This run uses the IHP SG13G2 PDK with a modified .lib file. The gates' delay, capacitance and power values were changed, so the results differ from those of the original IHP SG13G2. The other PDK files (.lef, .gds, wire RC) are unchanged.

===== src/rtl/adder_pkg.sv =====
// Shared constants and op encoding for the packed SIMD adder.
// Optional saturation is enabled by defining ADDER_SAT_EN.
package adder_pkg;

    localparam int LEN_DATA_DEF = 64;
    localparam int LANE_W_DEF   = 8;
    localparam int STAGES_DEF   = 4;

    typedef enum logic {
        OP_ADD = 1'b0,
        OP_SUB = 1'b1
    } op_e;

    function automatic int lanes(input int len_data, input int lane_w);
        return len_data / lane_w;
    endfunction

endpackage


===== src/rtl/adder_simd_pipe_if.sv =====
// Operand/result bundle of the SIMD adder.
// The sat request exists only when ADDER_SAT_EN is defined.
interface adder_simd_pipe_if
    import adder_pkg::*;
#(
    parameter int LEN_DATA = LEN_DATA_DEF,
    parameter int LANE_W   = LANE_W_DEF
);
    localparam int LANES = lanes(LEN_DATA, LANE_W);

    logic                en;
    logic                valid;
    logic [LEN_DATA-1:0] a;
    logic [LEN_DATA-1:0] b;
    logic                cin;
    logic                sub;
    logic [LANES-1:0]    cmsk_n;
`ifdef ADDER_SAT_EN
    logic                sat;
`endif
    logic [LEN_DATA-1:0] sum;
    logic                cout;
    logic [LANES-1:0]    lane_cout;
    logic                rdy;

    modport master (
        output en, valid, a, b, cin, sub, cmsk_n,
`ifdef ADDER_SAT_EN
        output sat,
`endif
        input  sum, cout, lane_cout, rdy
    );

    modport slave (
        input  en, valid, a, b, cin, sub, cmsk_n,
`ifdef ADDER_SAT_EN
        input  sat,
`endif
        output sum, cout, lane_cout, rdy
    );

endinterface


===== src/rtl/adder_lane.sv =====
// One LANE_W-bit ripple slice; segment carry muxing lives in the top.
module adder_lane #(
    parameter int W = 8
) (
    input  logic [W-1:0] a,
    input  logic [W-1:0] b,
    input  logic         ci,
    output logic [W-1:0] s,
    output logic         co
);

    assign {co, s} = {1'b0, a} + {1'b0, b} + {{W{1'b0}}, ci};

endmodule


===== src/rtl/adder_simd_pipe.sv =====
// Pipelined SIMD add/sub: lane groups of LANES/STAGES per stage.
// Define ADDER_SAT_EN to add per-segment saturation in the last stage.
module adder_simd_pipe
    import adder_pkg::*;
#(
    parameter int LEN_DATA = LEN_DATA_DEF,
    parameter int LANE_W   = LANE_W_DEF,
    parameter int STAGES   = STAGES_DEF
) (
    input logic              clk,
    input logic              rst,
    adder_simd_pipe_if.slave bus
);
    localparam int LANES = lanes(LEN_DATA, LANE_W);
    localparam int L     = LANES / STAGES;

    logic [STAGES-1:0]   v_q;
    logic [LEN_DATA-1:0] a_q   [STAGES];
    logic [LEN_DATA-1:0] b_q   [STAGES];
    logic [LEN_DATA-1:0] s_q   [STAGES];
    logic [LANES-1:0]    lc_q  [STAGES];
    logic [LANES-1:0]    msk_q [STAGES];
    logic [STAGES-1:0]   c_q;
    logic [STAGES-1:0]   sub_q;
    logic [STAGES-1:0]   cin_q;
`ifdef ADDER_SAT_EN
    logic [STAGES-1:0]   sat_q;
`endif

    logic [LEN_DATA-1:0] s_d  [STAGES];
    logic [LANES-1:0]    lc_d [STAGES];
    logic [LANE_W-1:0]   ls   [LANES];
    logic [LANES-1:0]    lco;
    logic [LEN_DATA-1:0] fin_sum;

    logic                rdy_q;
    logic [LEN_DATA-1:0] sum_q;
    logic                cout_q;
    logic [LANES-1:0]    lcout_q;

    for (genvar i = 0; i < LANES; i++) begin : g_lane
        localparam int G = i / L;
        logic              seg_ci;
        logic              ci;
        logic              co;
        logic [LANE_W-1:0] s;

        assign seg_ci = cin_q[G] ^ (op_e'(sub_q[G]) == OP_SUB);

        if (i == 0) begin : g_first
            assign ci = seg_ci;
        end else if (i % L == 0) begin : g_grp
            assign ci = msk_q[G][i] ? c_q[G] : seg_ci;
        end else begin : g_mid
            assign ci = msk_q[G][i] ? g_lane[i-1].co : seg_ci;
        end

        adder_lane #(.W(LANE_W)) u_lane (
            .a  (a_q[G][i*LANE_W +: LANE_W]),
            .b  (b_q[G][i*LANE_W +: LANE_W] ^ {LANE_W{sub_q[G]}}),
            .ci (ci),
            .s  (s),
            .co (co)
        );

        assign ls[i]  = s;
        assign lco[i] = co;
    end

    // Merge each stage's freshly summed lane group into its partial result
    always_comb begin
        for (int g = 0; g < STAGES; g++) begin
            s_d[g]  = s_q[g];
            lc_d[g] = lc_q[g];
        end
        for (int i = 0; i < LANES; i++) begin
            s_d[i/L][i*LANE_W +: LANE_W] = ls[i];
            lc_d[i/L][i]                 = lco[i];
        end
    end

`ifdef ADDER_SAT_EN
    logic [LANES-1:0] seg_end;
    assign seg_end = {1'b1, ~msk_q[STAGES-1][LANES-1:1]};

    // Clamp saturating segments using the carry out of their top lane
    always_comb begin
        logic segc;
        logic sb;
        fin_sum = s_d[STAGES-1];
        segc    = 1'b0;
        sb      = sub_q[STAGES-1];
        for (int i = LANES - 1; i >= 0; i--) begin
            if (seg_end[i]) segc = lc_d[STAGES-1][i];
            if (sat_q[STAGES-1]) begin
                if (sb && !segc)
                    fin_sum[i*LANE_W +: LANE_W] = '0;
                else if (!sb && segc)
                    fin_sum[i*LANE_W +: LANE_W] = '1;
            end
        end
    end
`else
    assign fin_sum = s_d[STAGES-1];
`endif

    // Stage valid bits; reset flushes in-flight operations
    always_ff @(posedge clk) begin
        if (rst) begin
            v_q <= '0;
        end else if (bus.en) begin
            v_q[0] <= bus.valid;
            for (int k = 1; k < STAGES; k++) v_q[k] <= v_q[k-1];
        end
    end

    // Operand, partial-sum and control pipeline, qualified by v_q
    always_ff @(posedge clk) begin
        if (bus.en) begin
            a_q[0]   <= bus.a;
            b_q[0]   <= bus.b;
            s_q[0]   <= '0;
            lc_q[0]  <= '0;
            msk_q[0] <= bus.cmsk_n;
            c_q[0]   <= 1'b0;
            sub_q[0] <= bus.sub;
            cin_q[0] <= bus.cin;
`ifdef ADDER_SAT_EN
            sat_q[0] <= bus.sat;
`endif
            for (int k = 1; k < STAGES; k++) begin
                a_q[k]   <= a_q[k-1];
                b_q[k]   <= b_q[k-1];
                s_q[k]   <= s_d[k-1];
                lc_q[k]  <= lc_d[k-1];
                msk_q[k] <= msk_q[k-1];
                c_q[k]   <= lco[k*L-1];
                sub_q[k] <= sub_q[k-1];
                cin_q[k] <= cin_q[k-1];
`ifdef ADDER_SAT_EN
                sat_q[k] <= sat_q[k-1];
`endif
            end
        end
    end

    // Result registers load only from a valid final stage
    always_ff @(posedge clk) begin
        if (rst) begin
            rdy_q   <= 1'b0;
            sum_q   <= '0;
            cout_q  <= 1'b0;
            lcout_q <= '0;
        end else if (bus.en) begin
            rdy_q <= v_q[STAGES-1];
            if (v_q[STAGES-1]) begin
                sum_q   <= fin_sum;
                cout_q  <= lco[LANES-1];
                lcout_q <= lc_d[STAGES-1];
            end
        end
    end

    assign bus.rdy       = rdy_q;
    assign bus.sum       = sum_q;
    assign bus.cout      = cout_q;
    assign bus.lane_cout = lcout_q;

endmodule


===== src/flat_wrapper.sv =====
// flat-port wrapper written by rule: the top's interface ports become plain ports
module adder_simd_pipe_flat import adder_pkg::*;
#(
    parameter int LEN_DATA = LEN_DATA_DEF,
    parameter int LANE_W   = LANE_W_DEF,
    parameter int STAGES   = STAGES_DEF
)
  (clk, rst, bus_en, bus_valid, bus_a, bus_b, bus_cin, bus_sub, bus_cmsk_n, bus_sum, bus_cout, bus_lane_cout, bus_rdy);
  adder_simd_pipe_if #(.LEN_DATA(LEN_DATA), .LANE_W(LANE_W)) bus_i ();
  input logic clk;
  input logic rst;
  input wire logic [$bits(bus_i.en)-1:0] bus_en;
  input wire logic [$bits(bus_i.valid)-1:0] bus_valid;
  input wire logic [$bits(bus_i.a)-1:0] bus_a;
  input wire logic [$bits(bus_i.b)-1:0] bus_b;
  input wire logic [$bits(bus_i.cin)-1:0] bus_cin;
  input wire logic [$bits(bus_i.sub)-1:0] bus_sub;
  input wire logic [$bits(bus_i.cmsk_n)-1:0] bus_cmsk_n;
  output wire logic [$bits(bus_i.sum)-1:0] bus_sum;
  output wire logic [$bits(bus_i.cout)-1:0] bus_cout;
  output wire logic [$bits(bus_i.lane_cout)-1:0] bus_lane_cout;
  output wire logic [$bits(bus_i.rdy)-1:0] bus_rdy;
  assign bus_i.en = bus_en;
  assign bus_i.valid = bus_valid;
  assign bus_i.a = bus_a;
  assign bus_i.b = bus_b;
  assign bus_i.cin = bus_cin;
  assign bus_i.sub = bus_sub;
  assign bus_i.cmsk_n = bus_cmsk_n;
  assign bus_sum = bus_i.sum;
  assign bus_cout = bus_i.cout;
  assign bus_lane_cout = bus_i.lane_cout;
  assign bus_rdy = bus_i.rdy;
  adder_simd_pipe #(.LEN_DATA(LEN_DATA), .LANE_W(LANE_W), .STAGES(STAGES)) u_core (.clk(clk), .rst(rst), .bus(bus_i));
endmodule

===== config.mk =====
export PLATFORM = ihp-sg13g2
export DESIGN_NAME = adder_simd_pipe_flat
export DESIGN_NICKNAME = d
export VERILOG_FILES = /design/src/rtl/adder_pkg.sv /design/src/rtl/adder_simd_pipe_if.sv /design/src/rtl/adder_lane.sv /design/src/rtl/adder_simd_pipe.sv /design/src/flat_wrapper.sv
export SDC_FILE = /design/constraint.sdc
export NUM_CORES = 1
export LEC_CHECK = 0
export BUFFER_PORTS_ARGS = -buffer_cell sg13g2_buf_4
export CAP_MARGIN = 10
export CORE_ASPECT_RATIO = 1.25
export CORE_MARGIN = 24
export CORE_UTILIZATION = 60
export CTS_CLUSTER_SIZE = 6
export DETAILED_ROUTE_END_ITERATION = 7
export GPL_TIMING_DRIVEN = 0
export HOLD_SLACK_MARGIN = 0.03
export LIB_FILES = /design/modified/sg13g2_stdcell_typ_1p20V_25C.lib
export MAX_ROUTING_LAYER = Metal4
export PLACE_DENSITY = 0.83
export SLEW_MARGIN = 20
export SYNTH_ARGS = -nofsm -noshare
export SYNTH_HDL_FRONTEND = slang
export SYNTH_SLANG_ARGS = --single-unit
export TNS_END_PERCENT = 10

===== constraint.sdc =====
create_clock -name clk -period 5.3 [get_ports clk]
set_clock_uncertainty 0.1 [all_clocks]
set_input_delay 0.265 -clock clk [delete_from_list [all_inputs] [get_ports clk]]
set_output_delay 0.265 -clock clk [all_outputs]
set_load 0.01 [all_outputs]

===== ihp-sg13g2_excerpts/config.mk =====
# Excerpt of ihp-sg13g2/config.mk
# A value set with ?= is a default, which the design's own settings replace.
export DONT_USE_CELLS += \
sg13g2_lgcp_1 \
sg13g2_sighold \
sg13g2_slgcp_1 \
sg13g2_dfrbp_2
export IO_PLACER_V ?= Metal2
export IO_PLACER_H ?= Metal3
export MIN_ROUTING_LAYER    ?= Metal2
export MAX_ROUTING_LAYER    ?= Metal5

===== ihp-sg13g2_excerpts/tech.lef =====
# Excerpt of ihp-sg13g2/lef/sg13g2_tech.lef
LAYER Metal2
  TYPE ROUTING ;
  DIRECTION VERTICAL ;
  PITCH 0.48 ;
  WIDTH 0.20 ;
END Metal2
LAYER Metal3
  TYPE ROUTING ;
  DIRECTION HORIZONTAL ;
  PITCH 0.42 ;
  WIDTH 0.20 ;
END Metal3
LAYER Metal4
  TYPE ROUTING ;
  DIRECTION VERTICAL ;
  PITCH 0.48 ;
  WIDTH 0.20 ;
END Metal4
LAYER Metal5
  TYPE ROUTING ;
  DIRECTION HORIZONTAL ;
  PITCH 0.42 ;
  WIDTH 0.20 ;
END Metal5
# Excerpt of ihp-sg13g2/lef/sg13g2_stdcell.lef
SITE CoreSite
  CLASS CORE ;
  SIZE 0.48 BY 3.78 ;
END CoreSite

===== ihp-sg13g2_excerpts/setRC.tcl =====
# Excerpt of ihp-sg13g2/setRC.tcl
# kohm/um and pF/um, for estimates until the routed wires are extracted.
set_layer_rc -layer Metal2 -resistance 2.53519E-03 -capacitance 1.69121E-04
set_layer_rc -layer Metal3 -resistance 1.54329E-03 -capacitance 1.82832E-04
set_layer_rc -layer Metal4 -resistance 6.31424E-04 -capacitance 1.66454E-04
set_layer_rc -layer Metal5 -resistance 6.84051E-04 -capacitance 8.57431E-05
set_wire_rc -signal -resistance 2.07259E-03 -capacitance 1.73072E-04
set_wire_rc -clock -resistance 2.48603E-03 -capacitance 1.44812E-04

===== ihp-sg13g2_excerpts/modified/cells.lib =====
/* modified .lib (not the original values) */
/* Excerpt of the modified library that the flow read. It holds, for a selection of cell families,
   the type with the most total area after synthesis of run 1. Some cells of the worst setup path
   after synthesis of run 1 are included. Some of that path's arcs have their delay table, with only
   the index points near the path's slews and loads. Further tables are examples, with their first
   few index points only. Everything else is left out. */
/* /design/modified/sg13g2_stdcell_typ_1p20V_25C.lib (modified) */
library (sg13g2_stdcell_typ_1p20V_25C) {
  delay_model : table_lookup;
  capacitive_load_unit (1,pf);
  leakage_power_unit : "1pW";
  time_unit : "1ns";
  voltage_unit : "1V";
  nom_voltage : 1.2;
  power_lut_template (POWER_7x7ds1) {
    variable_1 : input_transition_time;
    variable_2 : total_output_net_capacitance;
  }
  lu_table_template (TIMING_DELAY_7x7ds1) {
    variable_1 : input_net_transition;
    variable_2 : total_output_net_capacitance;
  }
  power_lut_template (passive_POWER_7x1ds1) {
    variable_1 : input_transition_time;
  }
  cell (sg13g2_a21oi_1) {
    area : 9.072;
    cell_leakage_power : 148.82;
    pin (Y) {
      direction : "output";
      function : "!((A1*A2)+B1)";
    }
    pin (A1) {
      direction : "input";
      capacitance : 0.00328517;
    }
    pin (A2) {
      direction : "input";
      capacitance : 0.00332394;
    }
    pin (B1) {
      direction : "input";
      capacitance : 0.00313734;
    }
  }
  cell (sg13g2_a21oi_2) {
    area : 14.5152;
    pin (Y) {
      direction : "output";
      function : "!((A1*A2)+B1)";
      timing () {
        related_pin : "A2";
        timing_sense : negative_unate;
        timing_type : combinational;
        cell_rise (TIMING_DELAY_7x7ds1) {
          index_1 ("0.174, 0.3294, 0.6408");
          index_2 ("0.001, 0.0468");
          values ( \
            "0.172054, 0.448978", \
            "0.209378, 0.538465", \
            "0.253644, 0.68153" \
          );
        }
      }
    }
    pin (A1) {
      direction : "input";
      capacitance : 0.00633621;
    }
    pin (A2) {
      direction : "input";
      capacitance : 0.00662751;
    }
    pin (B1) {
      direction : "input";
      capacitance : 0.00614772;
    }
  }
  cell (sg13g2_and2_1) {
    area : 9.072;
    cell_leakage_power : 165.132;
    pin (X) {
      direction : "output";
      function : "(A*B)";
      timing () {
        related_pin : "A";
        timing_sense : positive_unate;
        timing_type : combinational;
        cell_rise (TIMING_DELAY_7x7ds1) {
          index_1 ("0.0186, 0.0966, 0.174");
          index_2 ("0.001, 0.0234");
          values ( \
            "0.121324, 0.2472", \
            "0.180232, 0.307888", \
            "0.218888, 0.348057" \
          );
        }
      }
    }
    pin (A) {
      direction : "input";
      capacitance : 0.00185607;
    }
    pin (B) {
      direction : "input";
      capacitance : 0.00185137;
    }
  }
  cell (sg13g2_buf_1) {
    area : 7.2576;
    cell_leakage_power : 114.73;
    pin (X) {
      direction : "output";
      function : "A";
    }
    pin (A) {
      direction : "input";
      capacitance : 0.00174281;
    }
  }
  cell (sg13g2_buf_8) {
    area : 23.5872;
    pin (X) {
      direction : "output";
      function : "A";
      timing () {
        related_pin : "A";
        timing_sense : positive_unate;
        timing_type : combinational;
        cell_rise (TIMING_DELAY_7x7ds1) {
          index_1 ("0.0186, 0.0966, 0.174, 0.3294, 0.6408");
          index_2 ("0.001, 0.1872");
          values ( \
            "0.0854817, 0.196928", \
            "0.143328, 0.256573", \
            "0.180962, 0.297212", \
            "0.235381, 0.358459", \
            "0.310413, 0.448111" \
          );
        }
      }
    }
    pin (A) {
      direction : "input";
      capacitance : 0.00659565;
    }
  }
  cell (sg13g2_dfrbpq_1) {
    area : 48.9888;
    cell_leakage_power : 673.881;
    pin (Q) {
      direction : "output";
      function : "IQ";
      timing () {
        related_pin : "CLK";
        timing_sense : non_unate;
        timing_type : rising_edge;
        cell_rise (TIMING_DELAY_7x7ds1) {
          index_1 ("0.0186, 0.0966, 0.174");
          index_2 ("0.001, 0.0234");
          values ( \
            "0.204769, 0.290238", \
            "0.253987, 0.34021", \
            "0.287613, 0.373677" \
          );
        }
      }
    }
    pin (CLK) {
      direction : "input";
      capacitance : 0.0025758;
      internal_power () {
        rise_power (passive_POWER_7x1ds1) {
          index_1 ("0.0186, 0.0966");
          values ( \
            "0.0159074, 0.0153511" \
          );
        }
      }
    }
    pin (D) {
      direction : "input";
      capacitance : 0.00132025;
    }
    pin (RESET_B) {
      direction : "input";
      capacitance : 0.00473059;
    }
    ff (IQ,IQN) {
      clear : "RESET_B'";
      clocked_on : "CLK";
      next_state : "D";
    }
  }
  cell (sg13g2_inv_1) {
    area : 5.4432;
    cell_leakage_power : 83.1642;
    pin (Y) {
      direction : "output";
      function : "!(A)";
      timing () {
        related_pin : "A";
        timing_sense : negative_unate;
        timing_type : combinational;
        cell_rise (TIMING_DELAY_7x7ds1) {
          index_1 ("0.0186, 0.0966, 0.174");
          index_2 ("0.001, 0.0234");
          values ( \
            "0.031464, 0.129892", \
            "0.0609451, 0.19489", \
            "0.0756727, 0.246376" \
          );
        }
      }
    }
    pin (A) {
      direction : "input";
      capacitance : 0.00246601;
    }
  }
  cell (sg13g2_mux2_1) {
    area : 18.144;
    cell_leakage_power : 288.217;
    pin (X) {
      direction : "output";
      function : "(!S*A0)+(S*A1)";
      timing () {
        related_pin : "A0";
        timing_sense : positive_unate;
        timing_type : combinational;
        cell_rise (TIMING_DELAY_7x7ds1) {
          index_1 ("0.0186, 0.0966, 0.174");
          index_2 ("0.001, 0.0234, 0.039");
          values ( \
            "0.080873, 0.153164, 0.198604", \
            "0.117227, 0.189858, 0.235397", \
            "0.141965, 0.215511, 0.261196" \
          );
        }
      }
      internal_power () {
        related_pin : "S";
        rise_power (POWER_7x7ds1) {
          index_1 ("0.0186, 0.0966, 0.174");
          index_2 ("0.001, 0.0234, 0.039");
          values ( \
            "0.00971214, 0.0101194, 0.0101488", \
            "0.00961441, 0.010001, 0.0100635", \
            "0.00958103, 0.00989186, 0.00995777" \
          );
        }
      }
    }
    pin (A0) {
      direction : "input";
      capacitance : 0.00208541;
    }
    pin (A1) {
      direction : "input";
      capacitance : 0.00216346;
    }
    pin (S) {
      direction : "input";
      capacitance : 0.00378773;
    }
  }
  cell (sg13g2_nand2_1) {
    area : 7.2576;
    cell_leakage_power : 81.2456;
    pin (Y) {
      direction : "output";
      function : "!(A*B)";
      timing () {
        related_pin : "B";
        timing_sense : negative_unate;
        timing_type : combinational;
        cell_fall (TIMING_DELAY_7x7ds1) {
          index_1 ("0.0186, 0.0966");
          index_2 ("0.001, 0.0234");
          values ( \
            "0.0511889, 0.187136", \
            "0.0871538, 0.240988" \
          );
        }
      }
    }
    pin (A) {
      direction : "input";
      capacitance : 0.00317452;
    }
    pin (B) {
      direction : "input";
      capacitance : 0.00327593;
    }
  }
  cell (sg13g2_nor2_1) {
    area : 7.2576;
    cell_leakage_power : 103.654;
    pin (Y) {
      direction : "output";
      function : "!(A+B)";
    }
    pin (A) {
      direction : "input";
      capacitance : 0.00337515;
    }
    pin (B) {
      direction : "input";
      capacitance : 0.00324016;
    }
  }
  cell (sg13g2_nor4_1) {
    area : 10.8864;
    pin (Y) {
      direction : "output";
      function : "!(A+B+C+D)";
      timing () {
        related_pin : "A";
        timing_sense : negative_unate;
        timing_type : combinational;
        cell_rise (TIMING_DELAY_7x7ds1) {
          index_1 ("0.0966, 0.174, 0.3294");
          index_2 ("0.001, 0.0234, 0.039");
          values ( \
            "0.259736, 0.751958, 1.09021", \
            "0.290742, 0.787487, 1.12641", \
            "0.333077, 0.850371, 1.19037" \
          );
        }
      }
    }
    pin (A) {
      direction : "input";
      capacitance : 0.00331529;
    }
    pin (B) {
      direction : "input";
      capacitance : 0.00333333;
    }
    pin (C) {
      direction : "input";
      capacitance : 0.00329929;
    }
    pin (D) {
      direction : "input";
      capacitance : 0.00314417;
    }
  }
  cell (sg13g2_o21ai_1) {
    area : 9.072;
    cell_leakage_power : 205.157;
    pin (Y) {
      direction : "output";
      function : "!((A1+A2)*B1)";
      timing () {
        related_pin : "A2";
        timing_sense : negative_unate;
        timing_type : combinational;
        cell_fall (TIMING_DELAY_7x7ds1) {
          index_1 ("0.0186, 0.0966, 0.174");
          index_2 ("0.001, 0.0234");
          values ( \
            "0.0621294, 0.211203", \
            "0.0988536, 0.266611", \
            "0.118929, 0.31229" \
          );
        }
      }
    }
    pin (A1) {
      direction : "input";
      capacitance : 0.0030344;
    }
    pin (A2) {
      direction : "input";
      capacitance : 0.00300654;
    }
    pin (B1) {
      direction : "input";
      capacitance : 0.00288867;
    }
  }
  cell (sg13g2_or2_1) {
    area : 9.072;
    pin (X) {
      direction : "output";
      function : "(A+B)";
      timing () {
        related_pin : "B";
        timing_sense : positive_unate;
        timing_type : combinational;
        cell_rise (TIMING_DELAY_7x7ds1) {
          index_1 ("0.0966, 0.174, 0.3294");
          index_2 ("0.001, 0.0234");
          values ( \
            "0.0958647, 0.169483", \
            "0.11965, 0.194203", \
            "0.152538, 0.230943" \
          );
        }
      }
    }
    pin (A) {
      direction : "input";
      capacitance : 0.0025675;
    }
    pin (B) {
      direction : "input";
      capacitance : 0.002389;
    }
  }
  cell (sg13g2_or3_1) {
    area : 12.7008;
    cell_leakage_power : 210.927;
    pin (X) {
      direction : "output";
      function : "(A+B+C)";
    }
    pin (A) {
      direction : "input";
      capacitance : 0.002698;
    }
    pin (B) {
      direction : "input";
      capacitance : 0.00262874;
    }
    pin (C) {
      direction : "input";
      capacitance : 0.0024992;
    }
  }
  cell (sg13g2_tiehi) {
    area : 7.2576;
    cell_leakage_power : 92.9058;
    pin (L_HI) {
      direction : "output";
      function : "1";
    }
  }
  cell (sg13g2_xnor2_1) {
    area : 14.5152;
    cell_leakage_power : 370.057;
    pin (Y) {
      direction : "output";
      function : "!(A^B)";
      timing () {
        related_pin : "A";
        timing_sense : non_unate;
        timing_type : combinational;
        cell_rise (TIMING_DELAY_7x7ds1) {
          index_1 ("0.0186, 0.0966");
          index_2 ("0.001, 0.0234, 0.039");
          values ( \
            "0.0625555, 0.214377, 0.317799", \
            "0.0942285, 0.25137, 0.355211" \
          );
        }
      }
      internal_power () {
        related_pin : "B";
        rise_power (POWER_7x7ds1) {
          index_1 ("0.0186, 0.0966");
          index_2 ("0.001, 0.0234, 0.039");
          values ( \
            "0.0114547, 0.0114071, 0.0111472", \
            "0.0109692, 0.0111962, 0.011141" \
          );
        }
      }
    }
    pin (A) {
      direction : "input";
      capacitance : 0.0047223;
    }
    pin (B) {
      direction : "input";
      capacitance : 0.00427418;
    }
  }
}

# results with the modified .lib
# Word level (Yosys, flattened, before mapping)
# Memory sizes are Yosys's and may differ from the RTL's. A register that Yosys moved wholly into a read port is not among the register bits.
# Cells that the tools add are included.
# word_totals
out_inout_bits	74
input_bits	142
ff_bits	89
mem_bits_rw	832
n_memories	5
elab_cells	51
# classes
n_bitwise	12
addsub	16
reduce_logical	1
n_mux	9
# mem_list
name	words	width	rd	rd_clocked_by_memory_dff	write_ports	line	source
u_core.a_q	4	64	4	0	4	adder_simd_pipe.sv:18	logic [LEN_DATA-1:0] a_q [STAGES];
u_core.b_q	4	64	4	0	4	adder_simd_pipe.sv:19	logic [LEN_DATA-1:0] b_q [STAGES];
u_core.s_q	4	64	4	1	4	adder_simd_pipe.sv:20	logic [LEN_DATA-1:0] s_q [STAGES];
u_core.lc_q	4	8	4	1	4	adder_simd_pipe.sv:21	logic [LANES-1:0] lc_q [STAGES];
u_core.msk_q	4	8	4	0	4	adder_simd_pipe.sv:22	logic [LANES-1:0] msk_q [STAGES];
# op_table
op	count
$add 8x8->9	8
$add 9x1->9	8
$xor 8x8->8	8
$mux 1	9
$xor 1x1->1	4
$reduce_and 2->1	1

# Logic depth before layout (Yosys ltp)
# Gate-level depths: netlist of run 1.
# An unclocked memory read counts as a cell.
# logic_depth
word_depth	6
ltp_mapped	22
depth_no_buf	16

# Cells and area by module
# A second synthesis of run 1 with hierarchy kept.
# unflattened
cells_unflattened	2052
hier_area_um2	46310.4
# by_module_without_submodules
mod	cells_per_inst	area_per_inst_um2	instances
adder_simd_pipe	1382	39151.1	1
adder_lane at u_core.g_lane[0].u_lane ...	84	892.6	7
adder_lane at u_core.g_lane[7].u_lane	82	910.7	1

# Least setup slack after synthesis of run 1
# OpenSTA, ideal clock, no wires.
# synth_timing
kind	reg-to-reg
startpoint	mem u_core.a_q[3][48] (netlist bit)
endpoint	reg u_core.cout_q (netlist: u_core.bus.cout)
arrival_time_ps	4487
n_path_buf	3
slack_ps	532
required_ps	5019
setup_ps	181
period_less_slack_ps	4768
stages_incl_launch_ff	20
path_cell_list	dfrbpq_1 -> buf_16 -> nand2_1 -> a21o_2 -> a22oi_1 -> a221oi_1 -> nor3_2 -> nor4_1 -> nor4_2 -> buf_8 -> a221oi_1 -> nor4_1 -> nor3_2 -> o21ai_1 -> or2_1 -> buf_8 -> o21ai_1 -> a221oi_1 -> a21oi_1 -> a21oi_2
# synth_rtl
item	line	source
from (decl)	adder_simd_pipe.sv:18	
to (signal assigned)	adder_simd_pipe.sv:158	cout_q <= lco[LANES-1];
to (decl)	adder_simd_pipe.sv:38	logic cout_q;

# The excerpt's cells in the synthesized netlist of run 1
# synth_cells_by_type
lib_cell	count	total_area_um2
dfrbpq_1	532	26062.0
mux2_1	378	6858.4
xnor2_1	131	1901.5
a21oi_1	197	1787.2
nand2_1	242	1756.3
buf_1	214	1553.1
o21ai_1	163	1478.7
nor2_1	114	827.4
buf_8	15	353.8
inv_1	65	353.8
and2_1	28	254.0
or3_1	9	114.3
nor4_1	10	108.9
or2_1	11	99.8
a21oi_2	4	58.1
tiehi	1	7.3
other types (26)	342	4018.0
all cells	2456	47592.7

# Cell delays on the worst setup path before layout of run 1
# OpenSTA, ideal clock, no wires.
# synth_launch
kind	reg-to-reg
launch_clock_arrival_ns	0.0000
# synth_path_arcs
lib_cell	pins	edge_in_out	in_slew_ns	load_pF	arc_delay_ns	t_out_ns
dfrbpq_1	CLK to Q	rise to rise	0.0000	0.0134	0.2400	0.2400
buf_16	A to X	rise to rise	0.0846	0.0297	0.1432	0.3832
nand2_1	B to Y	rise to fall	0.0374	0.0031	0.0731	0.4564
a21o_2	A2 to X	fall to fall	0.0491	0.0032	0.2582	0.7146
a22oi_1	B1 to Y	fall to rise	0.0571	0.0068	0.1943	0.9089
a221oi_1	A2 to Y	rise to fall	0.1828	0.0064	0.2580	1.1669
nor3_2	B to Y	fall to rise	0.1980	0.0126	0.3017	1.4686
nor4_1	B to Y	rise to fall	0.2426	0.0065	0.2176	1.6862
nor4_2	A to Y	fall to rise	0.1459	0.0067	0.3345	2.0207
buf_8	A to X	rise to rise	0.2378	0.0296	0.2216	2.2423
a221oi_1	B2 to Y	rise to fall	0.0583	0.0101	0.1914	2.4337
nor4_1	A to Y	fall to rise	0.1964	0.0063	0.4155	2.8492
nor3_2	A to Y	rise to fall	0.3211	0.0156	0.2501	3.0993
o21ai_1	A1 to Y	fall to rise	0.1724	0.0024	0.1966	3.2959
or2_1	B to X	rise to rise	0.1204	0.0067	0.1220	3.4179
buf_8	A to X	rise to rise	0.0458	0.0209	0.1177	3.5356
o21ai_1	A2 to Y	rise to fall	0.0386	0.0032	0.0868	3.6224
a221oi_1	A2 to Y	fall to rise	0.0651	0.0104	0.4012	4.0236
a21oi_1	A2 to Y	rise to fall	0.3610	0.0065	0.2876	4.3112
a21oi_2	A2 to Y	fall to rise	0.1818	0.0013	0.1758	4.4870
# synth_path_end
arrival_time_ns	4.4870
required_ns	5.0190
slack_ns	0.5320

# results with the modified .lib
==> results of run 1 <==
## sequential cells by signal, summed over array words and instances (netlist names)
register,flops
u_core.a_q,160
u_core.b_q,160
u_core.s_q,96
u_core.bus.sum,64
u_core.msk_q,19
u_core.lc_q,10
u_core.bus.lane_cout,7
u_core.cin_q,4
u_core.sub_q,4
u_core.v_q,4
u_core.c_q,2
u_core.bus.cout,1
u_core.bus.rdy,1
## metrics by stage
| stage | utilization | power (µW) | hold slack, ns | setup TNS (ns) |
|---|---|---|---|---|
| floorplan | - | 11330 | 0.2608 | 0 |
| global placement | 0.6996 | 11780 | 0.2671 | 0 |
| detailed placement | 0.7098 | 11960 | 0.2717 | -2.857 |
| CTS | 0.8152 | 18800 | 0.07360 | -0.06416 |
| global route | 0.8227 | 19520 | 0.1495 | -7.240 |
| finish | 0.8227 | 19130 | 0.1640 | -2.714 |
## metal layers
layer / share of wire / vias to the layer above / wire [µm] / global-route usage
Metal5: 0 / - / 0 / -
Metal4: 0.071 / 0 / 8031 / 0.005623
Metal3: 0.42 / 1178 / 47170 / 0.1989
Metal2: 0.51 / 9927 / 57920 / 0.3308
Metal1: - / 10620 / - / -
## worst max-delay path, delay by kind of cell (launching register included)
| kind | cells | cell delay [ns] |
|---|---|---|
| buffers and inverters | 23 | 2.95 |
| and+or+nand+nor | 6 | 0.95 |
| AOI/OAI and AO/OA | 5 | 1.17 |
| xor gates and xnor gates | 1 | 0.19 |
| DFF | 1 | 0.26 |
## worst paths after layout
| kind | endpoint | depth (start not counted) |
|---|---|---|
| min reg2reg | u_core.s_q[3][0] | 1 |
| max | u_core.bus.sum[53] | 35 |
| max reg2reg | u_core.bus.sum[53] | 35 |
| min | u_core.bus.sum[63] | 4 |
## what timing repair did
action	CTS	global route
hold endpoints to repair	138	0
pin swaps	27	61
setup buffers	85	47
resized for setup	36	82
endpoints found under the setup margin	13	24
hold buffers	138	0
## cells by family (layout without fill, tap and decap cells)
group / count (synthesis) / in the layout
flops: 532 / 532
simple gates: 595 / 595
other cells: 1 / 532
compound gates: 433 / 433
xor+xnor: 181 / 181
buf+inv: 335 / 1013
mux: 379 / 379
## area by class of cell
class	count	area, µm²
clock inverter	1	7.258
inverter	67	377.4
sequential	532	26070
tie	532	3861
fill	2465	13820
timing repair buffer	571	7276
multi-input combinational	1588	18970
buffer	261	2455
clock buffer	113	5126
## layout by cell type, fill, tap and decap left out, types with 8 or more instances in the layout
master / count
sg13g2_a21o_1: 26
sg13g2_a21oi_1: 181
sg13g2_a21oi_2: 20
sg13g2_a221oi_1: 17
sg13g2_a22oi_1: 23
sg13g2_and2_1: 28
sg13g2_and3_1: 8
sg13g2_buf_1: 396
sg13g2_buf_16: 117
sg13g2_buf_2: 30
sg13g2_buf_4: 229
sg13g2_buf_8: 35
sg13g2_dfrbpq_1: 526
sg13g2_dlygate4sd3_1: 138
sg13g2_inv_1: 62
sg13g2_mux2_1: 378
sg13g2_nand2_1: 241
sg13g2_nand2b_1: 41
sg13g2_nand3_1: 31
sg13g2_nand3b_1: 9
sg13g2_nand4_1: 20
sg13g2_nor2_1: 107
sg13g2_nor2_2: 9
sg13g2_nor2b_1: 23
sg13g2_nor3_1: 24
sg13g2_nor3_2: 9
sg13g2_nor4_2: 12
sg13g2_o21ai_1: 163
sg13g2_or2_1: 10
sg13g2_or3_1: 9
sg13g2_tiehi: 532
sg13g2_xnor2_1: 131
sg13g2_xor2_1: 50
## power by group
group	internal [µW]	total, µW	switching, µW
Sequential	9120	9370	248
Clock	5440	6640	1200
Combinational	1870	3120	1250
==> results_dict.tcl, run 1 <==
set metrics [dict create \
    maxCapViolations 0 \
    critical_path_launch_point "u_core.a_q[3][48]" \
    place.detailed.instances 3310 \
    chipHeight_um 362.9 \
    first_global_vias 21230 \
    fin_crit_ns 5.823 \
    cp_data_required_time_ns 5.47 \
    initial_utilization 0.6105 \
    pre_cts_worst_setup_slack_ns -0.8250 \
    netlist_area_um2 47590 \
    cp_slowest_stage_delay_ns 0.30 \
    drt-total-wl_mm 113.1 \
    cp_slowest_cell "sg13g2_a221oi_1" \
    arrival_ns 6.00 \
    dp_hpwl_mm 78.39 \
    postSynth.topFlopCell "sg13g2_dfrbpq_1" \
    cts.clk_slew.worst_paths_ns 0.04 \
    grt_antenna_before_repair 0 \
    timing.slew.headroom 0.7494 \
    crit_path_end_kind "flip-flop" \
    max_fanout_violation_count 1 \
    clkLatencyLatePin_ns 0.50 \
    violated_checks "max-fanout violations, negative setup slack" \
    numCtsBuffers 106 \
    grt-ovfl-total 0 \
    tritoncts "done" \
    crit_path_max_fanout 8 \
    post-synth-top-area-fraction 0.5476 \
    drive_above_1_share 0.1332 \
    synth_xor_area_frac 0.05520 \
    min_from "rst" \
    grt_max_degree 17 \
    netlist_top_cells_area "sg13g2_dfrbpq_1 (55%), sg13g2_mux2_1 (14%), sg13g2_xnor2_1 (4.0%), sg13g2_a21oi_1 (3.8%), sg13g2_nand2_1 (3.7%)" \
    r2r_slack_ns -0.52 \
    last_weighted_congestion_value_of_the_routability_driven_placer 0.6866 \
    num_antenna_cells 0 \
    synth_top_cells_by_count "sg13g2_dfrbpq_1 (532), sg13g2_mux2_1 (378), sg13g2_nand2_1 (242), sg13g2_buf_1 (214), sg13g2_a21oi_1 (197)" \
    flow.area_growth_from_synthesis_pct 34.77 \
    setup_viol 14 \
    finalHoldViolCount 0 \
    synth_mux_area_frac 0.1445 \
    final_design_area_no_fill_um2 64140 \
    drc_errors 0 \
    num_vias 21720 \
    grtUsageTotal 0.1800 \
    netlist-cell-type-count 42 \
    synth.avg_cell_area_um2 19.38 \
    most_repeated_cell_in_the_gate_level_netlist_after_synthesis "sg13g2_dfrbpq_1" \
    dieWidth_um 299.9 \
    wire_length_of_the_first_global_routing_pass_mm 164.3 \
    ys_seq_elements 532 \
    max_slew.worst_pin.slew_ns 0.6283 \
    run_status "finished with violations" \
    design.final.nets 3801 \
    cts_root_buffer "sg13g2_buf_16" \
    postLayoutSetupSlackWorst_ns -0.5230 \
    rsz_0062_raised_after_global_routing "yes" \
    routed_wire_length_per_instance_um 30.87 \
    final_cells 3665 \
    fmax_ghz 0.1717 \
    post_synthesis_cells 2456 \
    timing.final.max_slew_violations 0 \
    seq_area_frac_synth 0.5476 \
    synth_compound_gate_area_share 0.08812 \
    tritoncts_num_sinks 532 \
    leak_uw 2.058 \
    number_of_detailed_route_iterations_in_the_first_pass 5 \
    vias_per_cell 5.927 \
    worstSetupPathType "reg2reg" \
    io_pins 216 \
    yosys_warnings 3 \
    number_of_port_buffers 213 \
    drtAntennaViolNets 0 \
    synth_area_leader "sg13g2_dfrbpq_1" \
    hold_path_class "in2reg" \
    largest_family_of_logic_cells_by_synthesized_area "multiplexers" \
    finalCritPeriodShare 1.099 \
    ctsHtreeMaxLevel 4 \
    vdd_ir_drop_max_uv 6462 \
    crit_top_cell "sg13g2_buf_1" \
    drt_first_iter_violations 1610 \
    synth_simple_gate_area_frac 0.1050 \
    cp-start-kind "flip-flop" \
    power_density_cells_nw_per_um2 298.2 \
    rr_startpoint "u_core.a_q[3][48]" \
    core.rowCount 82 \
    overall_die_area_um2 108800 \
    tapcell.inserted 0 \
    area_of_the_placeable_core_um2 77960 \
    detailed_place.area_um2 55340 \
    cts_buffer_depth 3 \
]
(Power assumes the default switching activity.)
==> inputs of run 2 (changes only) <==
--- a/config.mk
+++ b/config.mk
@@ -16,7 +16,7 @@
 export HOLD_SLACK_MARGIN = 0.03
 export LIB_FILES = /design/modified/sg13g2_stdcell_typ_1p20V_25C.lib
 export MAX_ROUTING_LAYER = Metal4
-export PLACE_DENSITY = 0.83
+export PLACE_DENSITY_LB_ADDON = 0.25
 export SLEW_MARGIN = 20
 export SYNTH_ARGS = -nofsm -noshare
 export SYNTH_HDL_FRONTEND = slang
# results with the modified .lib
==> results_dict.tcl, run 2 (same netlist as run 1, synthesis figures left out) <==
set metrics [dict create \
    grt_max_degree 17 \
    wire_length_of_the_first_global_routing_pass_mm 162.7 \
    number_of_detailed_route_iterations_in_the_first_pass 5 \
    power_density_cells_nw_per_um2 298.1 \
    timing.final.max_slew_violations 0 \
    crit_top_cell "sg13g2_o21ai_1" \
    dieWidth_um 299.9 \
    grtUsageTotal 0.1788 \
    finalCritPeriodShare 1.078 \
    initial_utilization 0.6105 \
    reg_top3 "u_core.a_q: 160 flops, u_core.b_q: 160 flops, u_core.s_q: 96 flops" \
    clkLatencyLatePin_ns 0.50 \
    crit_path_max_fanout 6 \
    layout_common_cells "sg13g2_tiehi (532), sg13g2_dfrbpq_1 (525), sg13g2_buf_1 (383)" \
    multi_input_comb_area_um2 18970 \
    violated_checks "max-fanout violations, negative setup slack" \
    tritoncts "done" \
    worstSetupPathType "reg2reg" \
    max_fanout_violation_count 1 \
    drtAntennaViolNets 0 \
    overall_die_area_um2 108800 \
    drt-total-wl_mm 109.7 \
    globalRoutemetal4Util 0.01144 \
    leak_uw 2.040 \
    area_of_the_placeable_core_um2 77960 \
    cp-start-kind "flip-flop" \
    grt_antenna_before_repair 0 \
    finalHoldViolCount 0 \
    chipHeight_um 362.9 \
    num_vias 21090 \
    vdd_ir_drop_max_uv 10040 \
    most_common_cell_after_layout_fill_and_taps_aside "sg13g2_tiehi" \
    fmax_ghz 0.1750 \
    maxCapViolations 0 \
    grt.metal3_usage 0.1975 \
    drive_above_1_share 0.1331 \
    postLayoutSetupSlackWorst_ns -0.4157 \
    vias_per_cell 5.786 \
    max_slew.worst_pin.slew_ns 0.6549 \
    dp_hpwl_mm 78.38 \
    drc_errors 0 \
    drt_first_iter_violations 1296 \
    core.rowCount 82 \
    setup_viol 10 \
    tritoncts_num_sinks 532 \
    ctsHtreeMaxLevel 4 \
    flow.area_growth_from_synthesis_pct 33.86 \
    design.final.nets 3780 \
    cts_buffer_depth 3 \
    final_design_area_no_fill_um2 63710 \
    first_global_vias 21210 \
    detailed_place.area_um2 55340 \
    num-fill-cells 2632 \
    cts_root_buffer "sg13g2_buf_16" \
    tapcell.inserted 0 \
    cts.clk_slew.worst_paths_ns 0.04 \
    grtUsagemetal2 0.3228 \
    rsz_0062_raised_after_global_routing "yes" \
    io_pins 216 \
    pre_cts_worst_setup_slack_ns -0.9272 \
    number_of_port_buffers 213 \
    cp_slowest_cell "sg13g2_nor4_2" \
    crit_path_end_kind "flip-flop" \
    hold_path_class "in2reg" \
    crit_path_cell_trace "buf_1 -> nand2b_1 -> a21oi_2 -> o21ai_1 -> a221oi_1 -> nor3_2 -> buf_1 -> buf_2 -> nor4_2 -> nor4_2 -> buf_8 -> buf_16 -> a221oi_1 -> buf_2 -> nor4_2 -> nor3_2 -> o21ai_1 -> or2_2 -> o21ai_1 -> a221oi_1 -> buf_2 -> buf_8 -> o21ai_1 -> a21oi_2" \
    register_area_um2 26070 \
    last_weighted_congestion_value_of_the_routability_driven_placer 0.6802 \
    num_antenna_cells 0 \
    routed_wire_length_per_instance_um 30.09 \
    run_status "finished with violations" \
    cp_slowest_stage_delay_ns 0.45 \
    cp_data_required_time_ns 5.52 \
    top_usage_layer "Metal2" \
    numCtsBuffers 106 \
    grt-ovfl-total 0 \
    whs_ns 0.1949 \
    arrival_ns 5.93 \
    timing.slew.headroom 0.7388 \
    r2r_slack_ns -0.42 \
    fin_crit_ns 5.716 \
]
## run 2: stage by stage
stage               instances  power, µW  TNS [ns]  utilization
CTS                      3635      18830  -0.01591       0.8143
global route             3644      19400    -5.660       0.8172
floorplan                2987      11330         0            -
finish                   3644      18990    -2.154       0.8172
detailed placement       3310      11970    -2.999       0.7098
global placement         3200      11790  -0.02963       0.6996
## run 2: worst max-delay path, delay by kind of cell (launching register included)
kind                   cells  cell delay [ns]
AOI/OAI and AO/OA          9             1.85
buffers and inverters      8             1.53
DFF                        1             0.27
and+or+nand+nor            7             1.78
## run 2: report_power, final
part | internal, µW | switching [µW]
Sequential | 9120 | 241
Clock | 5440 | 1200
Combinational | 1780 | 1200
## run 2: final timing paths
kind | cells after the start | start | endpoint
setup / recovery | 24 | u_core.msk_q[3][6] | u_core.bus.cout
hold / removal | 4 | rst | u_core.bus.sum[63]
setup reg to reg | 24 | u_core.msk_q[3][6] | u_core.bus.cout
hold reg to reg | 1 | u_core.b_q[2][53] | u_core.b_q[3][53]
## run 2: layout make-up
type / count / share of cell area
plain buffers: 258 / 0.03597
repair buffers: 553 / 0.1099
inverters: 67 / 0.005981
clock inverters: 1 / 0.0001139
tie cells: 532 / 0.06061
clock buffers: 113 / 0.08046
flip-flops and latches: 532 / 0.4093
multi-input cells: 1588 / 0.2977
## run 2: metal layers
metal,wire [µm],vias up
Metal3,46670,891
Metal4,6386,0
Metal5,0,-
Metal1,-,10550
Metal2,56600,9642
## run 2: repair_timing
| action | CTS | global route |
|---|---|---|
| hold buffers | 138 | 0 |
| pin swaps | 29 | 62 |
| setup endpoints to repair | 10 | 24 |
| setup buffers | 75 | 33 |
| resized for setup | 37 | 61 |
| cloned | 0 | 0 |
| hold endpoints to repair | 138 | 0 |
==> inputs of run 3 (changes only) <==
--- a/config.mk
+++ b/config.mk
@@ -5,11 +5,12 @@
 export SDC_FILE = /design/constraint.sdc
 export NUM_CORES = 1
 export LEC_CHECK = 0
+export ABC_AREA = 1
 export BUFFER_PORTS_ARGS = -buffer_cell sg13g2_buf_4
 export CAP_MARGIN = 10
 export CORE_ASPECT_RATIO = 1.25
 export CORE_MARGIN = 24
-export CORE_UTILIZATION = 60
+export CORE_UTILIZATION = 40
 export CTS_CLUSTER_SIZE = 6
 export DETAILED_ROUTE_END_ITERATION = 7
 export GPL_TIMING_DRIVEN = 0
@@ -20,5 +21,6 @@
 export SLEW_MARGIN = 20
 export SYNTH_ARGS = -nofsm -noshare
 export SYNTH_HDL_FRONTEND = slang
+export SYNTH_HIERARCHICAL = 1
 export SYNTH_SLANG_ARGS = --single-unit
 export TNS_END_PERCENT = 10
# results with the modified .lib
==> results_dict.tcl, run 3 <==
set metrics [dict create \
    clkLatencyLatePin_ns 0.52 \
    cp-start-kind "flip-flop" \
    hold_path_class "in2reg" \
    drt-total-wl_mm 87.71 \
    io_pins 216 \
    drc_errors 0 \
    detail_route.wirelength.metal2_mm 46.80 \
    arrival_ns 5.00 \
    max_fanout_violation_count 1 \
    post_synthesis_cells 2188 \
    yosys_warnings 122 \
    cts_root_buffer "sg13g2_buf_16" \
    grt_max_degree 17 \
    number_of_detailed_route_iterations_in_the_first_pass 4 \
    synth_area_leader "sg13g2_dfrbpq_1" \
    run_status "finished with violations" \
    whs_ns 0.1031 \
    drive_above_1_share 0.1863 \
    crit_top_cell "sg13g2_nand2_2" \
    violated_checks "max-fanout violations" \
    grt-ovfl-total 0 \
    vdd_ir_drop_max_uv 12040 \
    synth.avg_cell_area_um2 20.55 \
    num_antenna_cells 0 \
    post-synth-top-area-fraction 0.5798 \
    reg_top3 "u_core/a_q: 160 flops, u_core/b_q: 160 flops, u_core/s_q: 96 flops" \
    finalHoldViolCount 0 \
    worstSetupPathType "reg2reg" \
    vias_per_cell 4.883 \
    routed_wire_length_per_instance_um 26.74 \
    cts_buffer_depth 3 \
    leak_uw 5.581 \
    wire_length_of_the_first_global_routing_pass_mm 130.4 \
    netlist-cell-type-count 21 \
    chipHeight_um 422.8 \
    cp_data_required_time_ns 5.54 \
    grt_antenna_before_repair 0 \
    ctsHtreeMaxLevel 4 \
    timing.slew.headroom 0.6985 \
    max_slew.worst_pin.slew_ns 0.7559 \
    detailroute.wirelength.metal3_mm 39.61 \
    numCtsBuffers 106 \
    finalCritPeriodShare 0.8995 \
    layout_common_cells "sg13g2_dfrbpq_1 (532), sg13g2_tiehi (532), sg13g2_mux2_1 (368)" \
    design.final.nets 3416 \
    initial_utilization 0.4052 \
    cp_slowest_cell "sg13g2_nor2b_1" \
    cp_slowest_stage_delay_ns 0.24 \
    crit_path_max_fanout 8 \
    postSynth.topFlopCell "sg13g2_dfrbpq_1" \
    num_vias 16020 \
    most_repeated_cell_in_the_gate_level_netlist_after_synthesis "sg13g2_dfrbpq_1" \
    tritoncts_num_sinks 532 \
    netlist_area_um2 44950 \
    synth_top_cells_by_count "sg13g2_dfrbpq_1 (532), sg13g2_mux2_1 (368), sg13g2_nand2_1 (329), sg13g2_inv_1 (234), sg13g2_xor2_1 (143)" \
    final_core_utilization 0.5412 \
    maxCapViolations 0 \
    seq_area_frac_synth 0.5798 \
    drt_first_iter_violations 577 \
    crit_path_end_kind "flip-flop" \
    dp_hpwl_mm 69.40 \
    drtAntennaViolNets 0 \
    last_weighted_congestion_value_of_the_routability_driven_placer 0.6582 \
    core.rowCount 98 \
    detailroute.wirelength.metal4_mm 1.294 \
    first_global_vias 17620 \
    tapcell.inserted 0 \
    postLayoutSetupSlackWorst_ns 0.5329 \
    ys_seq_elements 532 \
    dieWidth_um 347.8 \
    flow.area_growth_from_synthesis_pct 33.58 \
    pre_cts_worst_setup_slack_ns -0.3501 \
    cts.clk_slew.worst_paths_ns 0.04 \
    setup_viol 0 \
    timing.final.max_slew_violations 0 \
    netlist_top_cells_area "sg13g2_dfrbpq_1 (58%), sg13g2_mux2_1 (15%), sg13g2_nand2_1 (5.3%), sg13g2_xor2_1 (4.6%), sg13g2_inv_1 (2.8%)" \
    tritoncts "done" \
    fin_crit_ns 4.767 \
    area_of_the_placeable_core_um2 111000 \
    fmax_ghz 0.2098 \
    overall_die_area_um2 147100 \
    number_of_port_buffers 213 \
    power_density_cells_nw_per_um2 306.0 \
    grtUsageTotal 0.1082 \
]
## run 3: power breakdown
group | internal (µW) | switching [µW] | total [µW]
logic | 1410 | 924 | 2340
registers | 9160 | 233 | 9400
clock network | 5440 | 1190 | 6640
total | 16000 | 2350 | 18400
## run 3: what timing repair did
action | in CTS | in global routing
hold buffers | 138 | 0
setup buffers | 0 | 1
setup endpoints to repair | 4 | 7
hold endpoints to repair | 138 | 0
gates resized for setup | 3 | 9
pin swaps | 1 | 6
## run 3: logic make-up (layout without fill, tap and decap cells)
group | count (synthesis) | count (layout) | share of synthesized area
AOI/OAI and AO/OA | 129 | 129 | 0.02603
xor gates and xnor gates | 180 | 180 | 0.05812
buffers and inverters | 342 | 903 | 0.06361
DFF | 532 | 532 | 0.5798
muxes | 368 | 368 | 0.1485
other | 1 | 532 | 0.0001614
and+or+nand+nor | 636 | 636 | 0.1238
## run 3: cell type report
| cell class | instances | area, µm² |
|---|---|---|
| Buffer | 107 | 1593 |
| Clock buffer | 113 | 5126 |
| Clock inverter | 1 | 7.258 |
| Fill cell | 5739 | 50910 |
| Inverter | 235 | 1283 |
| Multi-Input combinational cell | 1313 | 16020 |
| Sequential cell | 532 | 26060 |
| Tie cell | 532 | 3861 |
| Timing Repair Buffer | 447 | 6091 |
## run 3: path summary, 6_finish.rpt
path | startpoint | end | slack (ns) | cells past startpoint
worst min register to register | u_core/a_q[0][16] | u_core/a_q[1][16] | 0.28 | 1
worst min-delay path | bus_en | u_core/v_q[0] | 0.10 | 4
worst max register to register | u_core/sub_q[3] | u_core/bus.lane_cout[7] | 0.53 | 38
worst max-delay path | u_core/sub_q[3] | u_core/bus.lane_cout[7] | 0.53 | 38
## run 3: critical path, delay by kind of cell, from the launching register on
family,cells,cell delay (ns)
compound gates,2,0.32
xor+xnor,2,0.41
buf+inv,8,1.12
flops,1,0.22
simple gates,26,2.42
## run 3: routing by layer
metal   GRT usage  up-vias  part of all wire
Metal3     0.1312       96              0.45
Metal2     0.1843     6831              0.53
Metal4   0.002991        0             0.015
Metal5          -        -                 0
Metal1          -     9090                 -
## run 3: per-stage QoR
step	cells	instance area [µm²]	power (µW)	TNS (ns)
global placement	2932	51900	11600	0
detailed placement	3027	52590	11700	-0.6834
floorplan	2719	48810	11110	0
finish	3280	60050	18380	0
CTS	3279	59980	18430	0
global route	3280	60050	18870	-0.0002065
